--- src/rtl/alu_exec_unit_pkg.sv ---
// Op encodings, widths and op-class helpers shared by the ALU execution unit
// and the reservation station / ROB side of the CDB.
`ifndef RBID
`define RBID 3:0
`endif

package alu_exec_unit_pkg;
  localparam int XLEN_DEF  = 32;
  localparam int ROB_W_DEF = 4;

  localparam logic True  = 1'b1;
  localparam logic False = 1'b0;

  typedef enum logic [5:0] {
    OP_ADD    = 6'd0,  OP_SUB  = 6'd1,  OP_SLL  = 6'd2,  OP_SLT  = 6'd3,
    OP_SLTU   = 6'd4,  OP_XOR  = 6'd5,  OP_SRL  = 6'd6,  OP_SRA  = 6'd7,
    OP_OR     = 6'd8,  OP_AND  = 6'd9,  OP_BEQ  = 6'd10, OP_BNE  = 6'd11,
    OP_BLT    = 6'd12, OP_BGE  = 6'd13, OP_BLTU = 6'd14, OP_BGEU = 6'd15,
    OP_JALR   = 6'd16, OP_MUL  = 6'd17, OP_MULH = 6'd18, OP_MULHSU = 6'd19,
    OP_MULHU  = 6'd20
  } alu_op_e;

  typedef struct packed {
    logic a_signed;
    logic b_signed;
    logic hi;
  } mul_mode_t;

  function automatic logic is_mul_op(input logic [5:0] op);
    return (op == OP_MUL) || (op == OP_MULH) || (op == OP_MULHSU) || (op == OP_MULHU);
  endfunction

  function automatic mul_mode_t mul_mode(input logic [5:0] op);
    mul_mode_t m;
    m.a_signed = (op == OP_MULH) || (op == OP_MULHSU);
    m.b_signed = (op == OP_MULH);
    m.hi       = (op != OP_MUL);
    return m;
  endfunction
endpackage

--- src/rtl/alu_exec_unit_mul_seq.sv ---
// Operand-latching multiplier used only in ALU_MUL_EN builds; the product is a
// multicycle path whose timing is owned by the exec unit's countdown FSM.
module alu_mul_seq
  import alu_exec_unit_pkg::*;
#(
  parameter int XLEN = XLEN_DEF
) (
  input  logic            clk,
  input  logic            rst_n,
  input  logic            flush_i,
  input  logic            start_i,
  input  logic [XLEN-1:0] a_i,
  input  logic [XLEN-1:0] b_i,
  input  mul_mode_t       mode_i,
  output logic            done_o,
  output logic [XLEN-1:0] product_o
);
  logic [XLEN-1:0]   a_q, b_q;
  mul_mode_t         mode_q;
  logic              vld_q;
  logic [2*XLEN-1:0] ax, bx, full;

  always_ff @(posedge clk or negedge rst_n) begin
    if (!rst_n) begin
      a_q    <= '0;
      b_q    <= '0;
      mode_q <= '0;
      vld_q  <= 1'b0;
    end else if (flush_i) begin
      vld_q <= 1'b0;
    end else if (start_i) begin
      a_q    <= a_i;
      b_q    <= b_i;
      mode_q <= mode_i;
      vld_q  <= 1'b1;
    end
  end

  // Extending to 2*XLEN and multiplying modulo 2^(2*XLEN) yields the exact
  // signed/unsigned product for every signedness mix.
  assign ax        = {{XLEN{mode_q.a_signed & a_q[XLEN-1]}}, a_q};
  assign bx        = {{XLEN{mode_q.b_signed & b_q[XLEN-1]}}, b_q};
  assign full      = ax * bx;
  assign product_o = mode_q.hi ? full[2*XLEN-1:XLEN] : full[XLEN-1:0];
  assign done_o    = vld_q;
endmodule

--- src/rtl/alu_exec_unit.sv ---
// RS->ALU issue endpoint: single-cycle integer/branch/JALR datapath driving the ALU CDB.
// Define ALU_MUL_EN to add the sequential multiplier with busy back-pressure.
module alu_exec_unit
  import alu_exec_unit_pkg::*;
#(
  parameter int XLEN    = XLEN_DEF,
  parameter int ROB_W   = ROB_W_DEF,
  parameter int MUL_LAT = 3
) (
  input  logic             clk,
  input  logic             rst_n,
  input  logic             rdy,
  input  logic             clr,
  input  logic             flag_alu,
  input  logic [5:0]       op_alu,
  input  logic [XLEN-1:0]  rs1_alu,
  input  logic [XLEN-1:0]  rs2_alu,
  input  logic [ROB_W-1:0] rob_alu,
  output logic             alu_busy,
  output logic             alu_ans_flag,
  output logic [ROB_W-1:0] alu_ans_reorder,
  output logic [XLEN-1:0]  alu_ans
);
  logic [XLEN-1:0]  res;
  logic [4:0]       sh;
  logic             flag_q;
  logic [ROB_W-1:0] tag_q;
  logic [XLEN-1:0]  ans_q;

  assign sh = rs2_alu[4:0];

  always_comb begin
    res = '0;
    case (op_alu)
      OP_ADD:  res = rs1_alu + rs2_alu;
      OP_SUB:  res = rs1_alu - rs2_alu;
      OP_SLL:  res = rs1_alu << sh;
      OP_SLT:  res = XLEN'($signed(rs1_alu) < $signed(rs2_alu));
      OP_SLTU: res = XLEN'(rs1_alu < rs2_alu);
      OP_XOR:  res = rs1_alu ^ rs2_alu;
      OP_SRL:  res = rs1_alu >> sh;
      OP_SRA:  res = $unsigned($signed(rs1_alu) >>> sh);
      OP_OR:   res = rs1_alu | rs2_alu;
      OP_AND:  res = rs1_alu & rs2_alu;
      OP_BEQ:  res = XLEN'(rs1_alu == rs2_alu);
      OP_BNE:  res = XLEN'(rs1_alu != rs2_alu);
      OP_BLT:  res = XLEN'($signed(rs1_alu) < $signed(rs2_alu));
      OP_BGE:  res = XLEN'($signed(rs1_alu) >= $signed(rs2_alu));
      OP_BLTU: res = XLEN'(rs1_alu < rs2_alu);
      OP_BGEU: res = XLEN'(rs1_alu >= rs2_alu);
      OP_JALR: res = (rs1_alu + rs2_alu) & ~XLEN'(1);
      // Unknown (and MUL-class when the multiplier is absent) broadcasts 0 so the ROB entry retires.
      default: res = '0;
    endcase
  end

  // A countdown of MUL_LAT-1 needs MUL_LAT >= 2; anything less has no valid multiplier timing.
  if (MUL_LAT < 2) begin : g_mul_lat_too_small
  end

`ifdef ALU_MUL_EN
  localparam int CNT_W = $clog2(MUL_LAT);
  typedef enum logic {S_IDLE, S_MUL} state_e;

  state_e           state_q;
  logic [CNT_W-1:0] cnt_q;
  logic             busy_q;
  logic             mul_start, mul_done;
  logic [XLEN-1:0]  mul_prod;

  assign mul_start = rdy & ~clr & flag_alu & (state_q == S_IDLE) & is_mul_op(op_alu);

  alu_mul_seq #(.XLEN(XLEN)) u_mul (
    .clk       (clk),
    .rst_n     (rst_n),
    .flush_i   (clr),
    .start_i   (mul_start),
    .a_i       (rs1_alu),
    .b_i       (rs2_alu),
    .mode_i    (mul_mode(op_alu)),
    .done_o    (mul_done),
    .product_o (mul_prod)
  );

  always_ff @(posedge clk or negedge rst_n) begin
    if (!rst_n) begin
      state_q <= S_IDLE;
      cnt_q   <= '0;
      busy_q  <= False;
      flag_q  <= False;
      tag_q   <= '0;
      ans_q   <= '0;
    end else if (clr) begin
      state_q <= S_IDLE;
      cnt_q   <= '0;
      busy_q  <= False;
      flag_q  <= False;
    end else if (!rdy) begin
      flag_q <= False;
    end else begin
      case (state_q)
        S_IDLE: begin
          flag_q <= False;
          if (flag_alu) begin
            tag_q <= rob_alu;
            if (is_mul_op(op_alu)) begin
              state_q <= S_MUL;
              cnt_q   <= CNT_W'(MUL_LAT - 1);
              busy_q  <= True;
            end else begin
              flag_q <= True;
              ans_q  <= res;
            end
          end
        end
        S_MUL: begin
          if (cnt_q == '0 && mul_done) begin
            state_q <= S_IDLE;
            busy_q  <= False;
            flag_q  <= True;
            ans_q   <= mul_prod;
          end else begin
            cnt_q  <= cnt_q - 1'b1;
            flag_q <= False;
          end
        end
        default: state_q <= S_IDLE;
      endcase
    end
  end

  assign alu_busy = busy_q;
`else
  always_ff @(posedge clk or negedge rst_n) begin
    if (!rst_n) begin
      flag_q <= False;
      tag_q  <= '0;
      ans_q  <= '0;
    end else if (clr || !rdy || !flag_alu) begin
      flag_q <= False;
    end else begin
      flag_q <= True;
      tag_q  <= rob_alu;
      ans_q  <= res;
    end
  end

  assign alu_busy = False;
`endif

  assign alu_ans_flag    = flag_q;
  assign alu_ans_reorder = tag_q;
  assign alu_ans         = ans_q;
endmodule

--- config.mk ---
export PLATFORM = ihp-sg13g2
export DESIGN_NAME = alu_exec_unit
export DESIGN_NICKNAME = d
export VERILOG_FILES = /design/src/rtl/alu_exec_unit_pkg.sv /design/src/rtl/alu_exec_unit_mul_seq.sv /design/src/rtl/alu_exec_unit.sv
export SDC_FILE = /design/constraint.sdc
export NUM_CORES = 1
export LEC_CHECK = 0
export ABC_AREA = 1
export ABC_CLOCK_PERIOD_IN_PS = 6000
export BUFFER_PORTS_ARGS = -buffer_cell sg13g2_buf_2
export CAP_MARGIN = 20
export CORE_AREA = 30 30 190 193
export DETAILED_ROUTE_END_ITERATION = 10
export DIE_AREA = 0 0 220 223
export PLACE_DENSITY = 0.85
export SKIP_LAST_GASP = 1
export SYNTH_ARGS = -nofsm -noshare
export SYNTH_HDL_FRONTEND = slang
export SYNTH_SLANG_ARGS = --single-unit
--- constraint.sdc ---
create_clock -name clk -period 6 [get_ports clk]
set_input_delay 0.6 -clock clk [delete_from_list [all_inputs] [get_ports clk]]
set_output_delay 0.6 -clock clk [all_outputs]
set_load 0.05 [all_outputs]
# After elaboration in Yosys (flattened, before gate mapping)
# Cells that the tools add are included.
totals:
  rom_bits: 0
  latchBits: 0
  mem_count: 0
  output_inout_bits: 38
  register_bits: 37
  word_cells: 42
  ram_bits: 0
  in_bits: 79
op_classes:
  n_mul: 0
  div_mod_pow: 0
  mux: 2
  n_addsub: 2
  shifts: 3
  n_eq_ne: 18
  bitwise: 3
  magnitude_cmp: 4
  n_reduce_logical: 7
ops:
  columns: ["cell", "count"]
  rows:
  - ["case mux 32 bit (15 select lines)", 1]
  - ["greater-or-equal comparator 32 bit", 2]
  - ["less-than comparator 32 bit", 2]
  - ["equality test 6 x 4 -> 1 bit, second input constant", 8]
  - ["adder 32 bit", 1]
  - ["AND 32 bit", 1]
  - ["equality test 32 bit", 1]
  - ["!= test 32 bit", 1]
  - ["bitwise OR 32 bit", 1]
  - ["left shift 32 x 5 -> 32 bit", 1]
  - ["right shift 32 x 5 -> 32 bit", 1]
  - [">>> shifter 32 x 5 -> 32 bit", 1]
  - ["subtractor 32 bit", 1]
  - ["bitwise XOR 32 bit", 1]
  - ["equality test 6 x 3 -> 1 bit, second input constant", 4]
  - ["equality test 6 x 2 -> 1 bit, second input constant", 2]
  - ["equality test 6 x 1 -> 1 bit, second input constant", 1]
  - ["equality test 6 x 5 -> 1 bit, second input constant", 1]
  - ["logical NOT 6 bit", 1]
  - ["OR reduction 2 bit", 2]
  - ["logical NOT 1 bit", 2]
  - ["logical OR 1 bit", 2]
  - ["2-to-1 mux 1 bit", 1]

# Depth between registers and ports, before layout
# Gate-level depths: netlist of run 1.
logic_depth:
  depth_word: 4
  ltp_mapped: 35
  depth_no_buf: 33

# Worst setup path after synthesis of run 1
# No wires, ideal clock.
synth_timing:
  path_kind: "in2reg"
  start: "input port rs2_alu[1]"
  end: "register ans_q[30], in the netlist alu_ans[30]"
  t_required_ns: 5.878
  cell_stages: 30
  t_arrival_ns: 2.482
  setup_time_ns: 0.122
  setup_slack_ns: 3.396
  n_path_buf: 1
  path_cell_list: "buf_16 -> nor2_1 -> o21ai_1 -> nand2_2 -> nand2_2 -> nand3_1 -> nand2b_2 -> nand3_1 -> nand2b_2 -> nand3_1 -> nand2b_2 -> nand3_1 -> nand2_2 -> nand2_2 -> nand2_2 -> nand4_1 -> nand2_2 -> nand2_2 -> nand2_2 -> nand2_2 -> nand2_2 -> nand2_2 -> nand2_2 -> nand2_2 -> nand2_2 -> nand3_1 -> nand2_2 -> xnor2_1 -> nand2_2 -> a21oi_2"
synth_via:
  elab_chain_len: 2
  word_cells_on_any_way: 6
  classes_between: "2 x add/sub; 3 x shift; 1 x mux"
synth_rtl:
  columns: ["element", "line", "text"]
  rows:
  - ["from (decl)", "alu_exec_unit.sv:17", "input logic [XLEN-1:0] rs2_alu,"]
  - ["adder 32 bit, or another cell as far along", "alu_exec_unit.sv:35, alu_exec_unit.sv:51", null]
  - ["case mux 32 bit (15 select lines) *", "alu_exec_unit.sv:34", "case (op_alu)"]
  - ["to (signal assigned)", "alu_exec_unit.sv:144", "ans_q <= res;"]
  - ["to (decl)", "alu_exec_unit.sv:28", "logic [XLEN-1:0] ans_q;"]
# Every way passes the cells marked *; elsewhere a longest branch is shown, timed or not.
# A chain may end at the register's enable or synchronous reset.

# Worst setup path in the final report of run 1
layout_timing:
  start: "input port rs2_alu[0]"
  end: "register ans_q[30], in the netlist alu_ans[30]"
# Same word-level chain as after synthesis.

==> run_results.csv, run 1 <==
group,metric,value,unit
floorplanning,die_w,220,um
power_and_ir_drop,p_int,641,uW
critical_path,critPathRequiredTime,6.06,ns
critical_path,critical_path.endpoint,"alu_ans[30]$_DFFE_PN0N_",
power_and_ir_drop,p_comb_share,46.5,%
power_and_ir_drop,p_leak,0.601,uW
clock_tree,cts.root.buffer_cell,"buf_8",
synth,yosysWarnings,1,
power_and_ir_drop,switching_share,39.2,%
critical_path,worstSetupEndpointType,"flip-flop",
floorplanning,initial_core_util,63.1,%
clock_tree,cts_buffer_depth,2,
power_and_ir_drop,p_total,1050,uW
sta,slew_headroom,74.9,%
finish,finalInstanceArea,17300,um2
global_route,grt_start_max_net_pins,9,
floorplanning,core-area,25900,um2
critical_path,reg2reg_from,"alu_ans[13]$_DFFE_PN0N_",
synth,ys_ff_latch,37,
critical_path,worstPathArrival,3.10,ns
place,dp_hpwl,42.4,mm
power_and_ir_drop,clock_power_share,16.7,%
worst_hold_path,hp-class,"reg -> reg",
route,drtIter0Drc,1291,
route,via_per_inst,6.75,
sta,finalSetupViolCount,0,
synth,postSynthCellCount,1733,
critical_path,cp_num_buf_inv,1,
place,dp.cells,1837,
finish,drive_gt1_share,11.0,%
route,wl_per_cell,26.4,um
critical_path,reg2reg_slack,5.56,ns
sta,fin_skew,0,ns
global_route,first_global_vias,11300,
route,drc,0,
clock_tree,clkLatencyLatePin,0.17,ns
critical_path,start_kind,"input pin",
critical_path,setup.worst_path.start,"rs2_alu[0]",
floorplanning,rows,43,
floorplanning,die_area,49100,um2
sta,drv_slew,0,
power_and_ir_drop,p_sw,413,uW
clock_tree,postCtsSetupBuffers,0,
critical_path,cpPeakStageDelay,0.21,ns
critical_path,cp.depth,30,
critical_path,critPathTopFamily,"simple AND/OR/NAND/NOR gates",
power_and_ir_drop,p_seq_share,36.8,%
critical_path,cp_common_cell,"nand2_2",
clock_tree,cts_resized,0,
synth,syn_area_per_cell,9.43,um2
sta,fmax,0.329,GHz
sta,finalCritPeriodShare,50.7,%
critical_path,crit_path_top_delay_cell,"o21ai_1",
power_and_ir_drop,ir_drop,1.37,mV
critical_path,reg2regPathDepth,2,
clock_tree,cts_max_level,3,
place,dp_slack,2.87,ns
clock_tree,cts_hold_buffers,0,
synth,syn-num-nets,1812,
power_and_ir_drop,power_density,60.8,nW/um2
global_route,grt_use_total,12.8,%
synth,ys_seq_area_share,11.1,%
place,port_buffers,115,
critical_path,crit_fanout,8,
finish,final_common_cell,"nand2_1",
floorplanning,num_tap_cells,0,
route,firstDrtPassIters,5,
sta,tightest_slew,0.628,ns
finish,mostFrequentLayoutCells,"nand2_1, inv_1, a21oi_1, nor2_1, o21ai_1",
finish,syn2layout_area_growth,6.14,%
critical_path,r2r_end,"alu_ans[13]$_DFFE_PN0N_",
route,drtAntennaViolNets,0,
place,place_area,17100,um2
sta,fin_ws,2.96,ns
global_route,grt-ovfl-total,0,
synth,yosysUniqueCellTypes,35,
clock_tree,cts_sinks,37,
run,drv_cap,0,
place,gp_congestion,0.620,
sta,drv_fanout,0,
run_status,outcome,"complete, no violations",
sta,post-route-min-period,3.04,ns
floorplanning,io_pins,117,
finish,fin_cells,1849,
route,routed_wl,48.7,mm
sta,final_hold_viol_count,0,
route,via_count,12500,
global_route,grt_pass1_wl,73.2,mm
clock_tree,cts_tree,"done",
clock_tree,path_clk_slew,0.03,ns
sta,rsz0062_at_grt,"false",
critical_path,worstSetupPathType,"in -> reg",
clock_tree,cts_made_buffers,9,
global_route,antenna_found_initial,0,
finish,diodes,0,
floorplanning,die_y,223,um
finish,final_nets,1927,
synth,synthesis.area,16300,um2
sta,fin_tns_setup,0,ns
[cell families after synthesis]
kind of cell	count (synthesis)	synth area share [%]
other	1	0.0444
multiplexers	43	4.78
AO/OA/AOI/OAI	465	27.3
AND/OR/NAND/NOR	800	40.5
flip-flops	37	11.1
buffers and inverters	376	15.3
XOR/XNOR	11	0.978
[routing by layer]
| layer | GRT usage (%) | routed length [um] | vias to the layer above |
|---|---|---|---|
| Metal1 | - | - | 5928 |
| Metal4 | 0.879 | 5860 | 65 |
| Metal2 | 29.7 | 19700 | 5503 |
| Metal5 | 0.121 | 595 | - |
| Metal3 | 21.5 | 22500 | 989 |
[worst reg2reg max path: cells and delay by family, from the launching register on]
family,cells,stage delay (ns)
compound gates,1,0.08
flops,1,0.18
buf+inv,1,0.04
[power groups by stage]
stage	Combinational, uW	Sequential (uW)	Clock [uW]
after floorplan	286	448	0
after global placement	466	389	0
after detailed placement	478	390	0
after CTS	479	388	180
after global routing	530	391	189
final	491	388	176
[registers in the layout, summed over array words and instances, names as in the netlist]
| name | count |
|---|---|
| alu_ans_reorder | 4 |
| alu_ans | 32 |
| alu_ans_flag | 1 |
[synthesized netlist by cell type, drive strengths merged]
library cell | count | share of area, %
buf | 127 | 6.8
tielo | 1 | 0.044
and3 | 6 | 0.47
nand3b | 7 | 0.54
a22oi | 38 | 2.5
o21ai | 146 | 8.1
dfrbpq | 37 | 11
nor2 | 209 | 9.3
nand2b | 36 | 2.2
a21o | 16 | 1.2
a221oi | 21 | 1.9
and2 | 2 | 0.11
and4 | 1 | 0.089
nor2b | 19 | 1.1
mux2 | 43 | 4.8
xnor2 | 10 | 0.89
nor3 | 31 | 1.8
nand3 | 88 | 4.9
nand4 | 17 | 1.1
xor2 | 1 | 0.089
nand2 | 364 | 18
a21oi | 244 | 14
nor4 | 20 | 1.3
inv | 249 | 8.5
[worst min-delay path by stage]
stage,start,end,slack [ns],depth (start not counted)
2_1_floorplan,alu_ans[9]$_DFFE_PN0N_,alu_ans[9]$_DFFE_PN0N_,0.41,2
3_3_place_gp,alu_ans[21]$_DFFE_PN0N_,alu_ans[21]$_DFFE_PN0N_,0.28,2
3_5_place_dp,alu_ans[18]$_DFFE_PN0N_,alu_ans[18]$_DFFE_PN0N_,0.28,2
4_1_cts,alu_ans[18]$_DFFE_PN0N_,alu_ans[18]$_DFFE_PN0N_,0.29,2
5_1_grt,alu_ans[18]$_DFFE_PN0N_,alu_ans[18]$_DFFE_PN0N_,0.30,2
6_report,alu_ans[18]$_DFFE_PN0N_,alu_ans[18]$_DFFE_PN0N_,0.29,2
[through the flow]
stage | utilization (%) | hold WS (ns)
6_report | 66.9 | 0.289
3_3_place_gp | 66.1 | 0.276
5_1_grt | 66.9 | 0.301
4_1_cts | 66.9 | 0.289
2_1_floorplan | - | 0.414
3_5_place_dp | 66.1 | 0.281
[layout make-up]
cell class / count / area, um2
clock inverters: 3 / 16.3
tie cells: 1 / 7.26
flip-flops and latches: 37 / 1810
multi-input cells: 1319 / 12000
fillers: 1506 / 8560
repair buffers: 231 / 1890
inverters: 249 / 1390
clock buffers: 9 / 212
Note: power is estimated with default switching activity, not from simulation.
==> run 2, diff against run 1 <==
--- a/config.mk
+++ b/config.mk
@@ -6,13 +6,13 @@
 export NUM_CORES = 1
 export LEC_CHECK = 0
 export ABC_AREA = 1
-export ABC_CLOCK_PERIOD_IN_PS = 6000
+export ABC_CLOCK_PERIOD_IN_PS = 3000
 export BUFFER_PORTS_ARGS = -buffer_cell sg13g2_buf_2
 export CAP_MARGIN = 20
-export CORE_AREA = 30 30 190 193
+export CORE_AREA = 30 30 193 196
 export DETAILED_ROUTE_END_ITERATION = 10
-export DIE_AREA = 0 0 220 223
-export PLACE_DENSITY = 0.85
+export DIE_AREA = 0 0 223 226
+export PLACE_DENSITY = 0.82
 export SKIP_LAST_GASP = 1
 export SYNTH_ARGS = -nofsm -noshare
 export SYNTH_HDL_FRONTEND = slang
==> constraint.sdc (replaced) <==
create_clock -name clk -period 3 [get_ports clk]
set_input_delay 0.3 -clock clk [delete_from_list [all_inputs] [get_ports clk]]
set_output_delay 0.3 -clock clk [all_outputs]
set_load 0.05 [all_outputs]
==> run 2 against run 1 <==
Cell area increased by 0.17%. First-iteration DRC count decreased by 17%. Count of clock-buffer cells in the layout unchanged. Sequential power increased by 99%. Clock power increased by 110%. Utilization decreased by 1.3 points. Sequential cell count unchanged. Final cell count increased by 0.22%. Via count decreased by 0.74%. Critical path depth unchanged. Die area increased by 2.7%. Critical path type unchanged.
==> run_results.csv, run 2 (synthesis results as in run 1) <==
group,metric,value,unit
run_status,outcome,"complete, no violations",
critical_path,cp_common_cell,"nand2_2",
route,routed_wl,49.3,mm
route,drc,0,
clock_tree,cts_hold_buffers,0,
route,via_per_inst,6.69,
global_route,grt_start_max_net_pins,9,
place,dp.cells,1841,
global_route,grt_use_total,12.7,%
floorplanning,initial_core_util,61.8,%
finish,fin_cells,1853,
critical_path,crit_path_top_delay_cell,"o21ai_1",
finish,largest_register_ff_count,32,
clock_tree,path_clk_slew,0.03,ns
finish,mostFrequentLayoutCells,"nand2_1, inv_1, a21oi_1, nor2_1, o21ai_1",
floorplanning,die_w,223,um
finish,postLayoutCoreUtil,65.7,%
global_route,antenna_found_initial,0,
route,wl_per_cell,26.6,um
sta,fin_skew,0,ns
global_route,grt-ovfl-total,0,
floorplanning,core-area,26400,um2
critical_path,worstSetupEndpointType,"flip-flop",
finish,ff_latch_area,1810,um2
critical_path,start_kind,"input pin",
clock_tree,cts.root.buffer_cell,"buf_8",
place,dp_hpwl,42.7,mm
route,via_count,12400,
clock_tree,postCtsSetupBuffers,0,
critical_path,critPathRequiredTime,3.05,ns
clock_tree,cts_tree,"done",
critical_path,crit_fanout,8,
clock_tree,clkLatencyLatePin,0.18,ns
floorplanning,io_pins,117,
sta,post-route-min-period,2.64,ns
place,port_buffers,115,
clock_tree,cts_resized,0,
floorplanning,die_area,50400,um2
floorplanning,num_tap_cells,0,
power_and_ir_drop,ir_drop,3.61,mV
clock_tree,cts_buffer_depth,2,
sta,finalSetupViolCount,0,
worst_hold_path,hp-class,"reg -> reg",
sta,fmax,0.379,GHz
sta,fin_tns_setup,0,ns
critical_path,cp_num_buf_inv,1,
clock_tree,cts_max_level,3,
route,drtAntennaViolNets,0,
power_and_ir_drop,p_leak,0.624,uW
critical_path,worstSetupPathType,"in -> reg",
run,drv_cap,0,
clock_tree,cts_sinks,37,
finish,syn2layout_area_growth,6.32,%
sta,drv_fanout,0,
finish,multi_input_area,12000,um2
critical_path,critPathTopFamily,"simple AND/OR/NAND/NOR gates",
sta,rsz0062_at_grt,"false",
global_route,first_global_vias,11500,
finish,final_nets,1931,
sta,final_hold_viol_count,0,
sta,finalCritPeriodShare,88.0,%
power_and_ir_drop,power_density,122,nW/um2
finish,diodes,0,
route,firstDrtPassIters,5,
clock_tree,cts_made_buffers,9,
sta,slew_headroom,83.2,%
sta,holdWs,0.292,ns
finish,drive_gt1_share,11.0,%
floorplanning,die_y,226,um
place,gp_congestion,0.642,
critical_path,worstPathArrival,2.70,ns
route,drtIter0Drc,1068,
sta,drv_slew,0,
finish,num-fill-cells,1600,
sta,tightest_slew,0.421,ns
critical_path,cpPeakStageDelay,0.18,ns
finish,final_common_cell,"nand2_1",
global_route,grt_pass1_wl,74.4,mm
floorplanning,rows,43,
run 2: changes by cell type in the layout (fill, tap and decap cells not counted), sizes merged:
cell,change
buf,+4
run 2: tightest hold or removal path, cell delays in order (launching register included):
cell,delay [ns]
dfrbpq_1,0.18
inv_1,0.03
a21oi_1,0.05
run 2: final cells by class:
class	count	area share (%)
inverters	249	7.99
multi-input cells	1319	69.2
clock buffers	9	1.22
clock inverters	3	0.0940
repair buffers	235	11.0
tie cells	1	0.0418
flip-flops and latches	37	10.4
run 2: path summary, 6_finish.rpt:
path / from / end / slack [ns] / cells after the start
max: rs2_alu[0] / alu_ans[30]$_DFFE_PN0N_ / 0.36 / 30
min: alu_ans[5]$_DFFE_PN0N_ / alu_ans[5]$_DFFE_PN0N_ / 0.29 / 2
max reg2reg: alu_ans[4]$_DFFE_PN0N_ / alu_ans[4]$_DFFE_PN0N_ / 2.57 / 2
min reg2reg: alu_ans[5]$_DFFE_PN0N_ / alu_ans[5]$_DFFE_PN0N_ / 0.29 / 2
max in group asynchronous: rst_n / alu_ans[18]$_DFFE_PN0N_ / 2.02 / 4
min in group asynchronous: rst_n / alu_ans[5]$_DFFE_PN0N_ / 0.33 / 1
run 2: where the power goes:
| group | internal, uW | total (uW) | switching (uW) |
|---|---|---|---|
| logic | 308 | 983 | 675 |
| clock network | 223 | 363 | 140 |
| registers | 751 | 774 | 22.3 |
| total | 1280 | 2120 | 838 |
run 2: stage by stage:
stage	cell area [um2]	total power, uW	worst slack [ns]
finish	17400	2120	0.359
global route	17400	2230	0.189
CTS	17400	2100	0.446
detailed placement	17100	1730	0.251
global placement	17100	1710	0.336
floorplan	16300	1470	0.696
run 2: routing by layer:
metal / global-route usage [%] / vias up / wire (um)
Metal5: 0.245 / - / 584
Metal4: 0.927 / 60 / 5140
Metal3: 22.1 / 874 / 23700
Metal2: 28.0 / 5522 / 19900
Metal1: - / 5936 / -
==> run 3, diff against run 2 <==
--- a/config.mk
+++ b/config.mk
@@ -6,13 +6,12 @@
 export NUM_CORES = 1
 export LEC_CHECK = 0
 export ABC_AREA = 1
-export ABC_CLOCK_PERIOD_IN_PS = 3000
 export BUFFER_PORTS_ARGS = -buffer_cell sg13g2_buf_2
 export CAP_MARGIN = 20
-export CORE_AREA = 30 30 193 196
+export CORE_AREA = 30 30 196 199
 export DETAILED_ROUTE_END_ITERATION = 10
-export DIE_AREA = 0 0 223 226
-export PLACE_DENSITY = 0.82
+export DIE_AREA = 0 0 226 229
+export PLACE_DENSITY = 0.8
 export SKIP_LAST_GASP = 1
 export SYNTH_ARGS = -nofsm -noshare
 export SYNTH_HDL_FRONTEND = slang
==> constraint.sdc (replaced) <==
create_clock -name clk -period 3.13 [get_ports clk]
set_input_delay 0.313 -clock clk [delete_from_list [all_inputs] [get_ports clk]]
set_output_delay 0.313 -clock clk [all_outputs]
set_load 0.05 [all_outputs]
==> run 3 against run 2 <==
Register-to-register slack improved by 0.12 ns. First-iteration DRC count rose by 13%. Final cell count is the same. Sequential share of layout area is the same. Cell area is the same. Critical path type unchanged. Largest power group unchanged.
==> run_results.csv, run 3 (synthesis results as in run 1) <==
group,metric,value,unit
finish,final_common_cell,"nand2_1",
power_and_ir_drop,p_leak,0.689,uW
clock_tree,cts_max_level,3,
floorplanning,die_area,51800,um2
run_status,outcome,"complete, no violations",
place,gp_congestion,0.660,
route,drc,0,
floorplanning,num_tap_cells,0,
floorplanning,initial_core_util,59.3,%
critical_path,worstSetupEndpointType,"flip-flop",
clock_tree,postCtsSetupBuffers,0,
route,metal2Wirelength,19.5,mm
route,via_count,12400,
critical_path,worstPathArrival,2.76,ns
global_route,grt_use_total,12.3,%
place,port_buffers,115,
critical_path,critPathRequiredTime,3.18,ns
critical_path,start_kind,"input pin",
power_and_ir_drop,ir_drop,2.56,mV
clock_tree,cts_tree,"done",
global_route,use_metal2,27.7,%
finish,diodes,0,
critical_path,crit_fanout,8,
critical_path,worstSetupPathType,"in -> reg",
floorplanning,rows,44,
route,firstDrtPassIters,5,
worst_hold_path,hp-class,"reg -> reg",
global_route,grt_start_max_net_pins,9,
sta,drv_fanout,0,
sta,fin_tns_setup,0,ns
clock_tree,cts_buffer_depth,2,
finish,final_nets,1931,
global_route,grt_use_metal4,0.959,%
sta,fmax,0.369,GHz
sta,fin_skew,0,ns
sta,finalSetupViolCount,0,
finish,mostFrequentLayoutCells,"nand2_1, inv_1, a21oi_1, nor2_1, o21ai_1",
floorplanning,core-area,27500,um2
floorplanning,die_y,229,um
clock_tree,path_clk_slew,0.03,ns
finish,fin_cells,1853,
power_and_ir_drop,p_total,2030,uW
floorplanning,io_pins,117,
clock_tree,cts_hold_buffers,0,
sta,final_hold_viol_count,0,
critical_path,cpPeakStageDelay,0.18,ns
global_route,use_metal3,21.0,%
clock_tree,cts_resized,0,
power_and_ir_drop,power_density,117,nW/um2
global_route,grt-busiest-layer,"Metal2",
sta,post-route-min-period,2.71,ns
route,routed_wl,49.3,mm
route,wl_metal4,5.80,mm
sta,tightest_slew,0.526,ns
clock_tree,cts_made_buffers,9,
route,dr_wl_metal3,23.4,mm
finish,finalInstanceArea,17400,um2
route,via_per_inst,6.71,
sta,finalCritPeriodShare,86.5,%
finish,num-fill-cells,1681,
finish,drive_gt1_share,11.0,%
clock_tree,cts.root.buffer_cell,"buf_8",
critical_path,crit_path_top_delay_cell,"o21ai_1",
clock_tree,clkLatencyLatePin,0.18,ns
global_route,first_global_vias,11500,
route,drtIter0Drc,1204,
global_route,grt-ovfl-total,0,
critical_path,cp_common_cell,"nand2_2",
route,drtAntennaViolNets,0,
finish,largest_register_ff_count,32,
place,place_area,17100,um2
finish,ff_latch_area,1810,um2
sta,drv_slew,0,
clock_tree,cts_sinks,37,
sta,rsz0062_at_grt,"false",
place,dp.cells,1841,
sta,slew_headroom,79.0,%
floorplanning,die_w,226,um
route,wl_per_cell,26.6,um
finish,syn2layout_area_growth,6.32,%
finish,multi_input_area,12000,um2
global_route,grt_pass1_wl,73.9,mm
run,drv_cap,0,
global_route,antenna_found_initial,0,
place,dp_hpwl,42.8,mm
## run 3: cell counts in the layout (fill, tap and decap cells not counted)
No cell type changed its count.
## run 3: worst paths after layout
path                       cells past startpoint              startpoint                      end  slack (ns)
hold / removal                                 2  alu_ans[9]$_DFFE_PN0N_   alu_ans[9]$_DFFE_PN0N_        0.29
hold reg to reg                                2  alu_ans[9]$_DFFE_PN0N_   alu_ans[9]$_DFFE_PN0N_        0.29
min in group asynchronous                      1                   rst_n   alu_ans[5]$_DFFE_PN0N_        0.34
setup / recovery                              30              rs2_alu[0]  alu_ans[30]$_DFFE_PN0N_        0.42
setup reg to reg                               2  alu_ans[3]$_DFFE_PN0N_   alu_ans[3]$_DFFE_PN0N_        2.69
max in group asynchronous                      3                   rst_n  alu_ans[30]$_DFFE_PN0N_        2.18
## run 3: metal layers
metal / up-vias / share of wire (%)
Metal1: 5933 / -
Metal2: 5534 / 39
Metal3: 916 / 47
Metal4: 44 / 12
Metal5: - / 1.3
## run 3: through the flow
stage                     hold WS, ns  setup slack, ns  util [%]
final                           0.287            0.423      63.1
after detailed placement        0.280            0.300      62.2
after global routing            0.296            0.196      63.1
after CTS                       0.289            0.486      63.1
after floorplan                 0.410            0.813         -
after global placement          0.278            0.406      62.2
## run 3: area by class of cell
class	count	share of cell area (%)
clock buffers	9	1.22
multi-input cells	1319	69.2
inverters	249	7.99
clock inverters	3	0.0940
repair buffers	235	11.0
flip-flops and latches	37	10.4
tie cells	1	0.0418
## run 3: power breakdown
part           total (uW)  internal (uW)  switching, uW
registers             742            720           21.4
logic                 941            295            646
clock network         347            214            133
total                2030           1230            800
## run 3: worst max-delay path: cells and delay by family
kind,cells,cell delay [ns]
buf+inv,1,0.12
xor+xnor,1,0.09
compound gates,2,0.24
simple gates,26,1.98
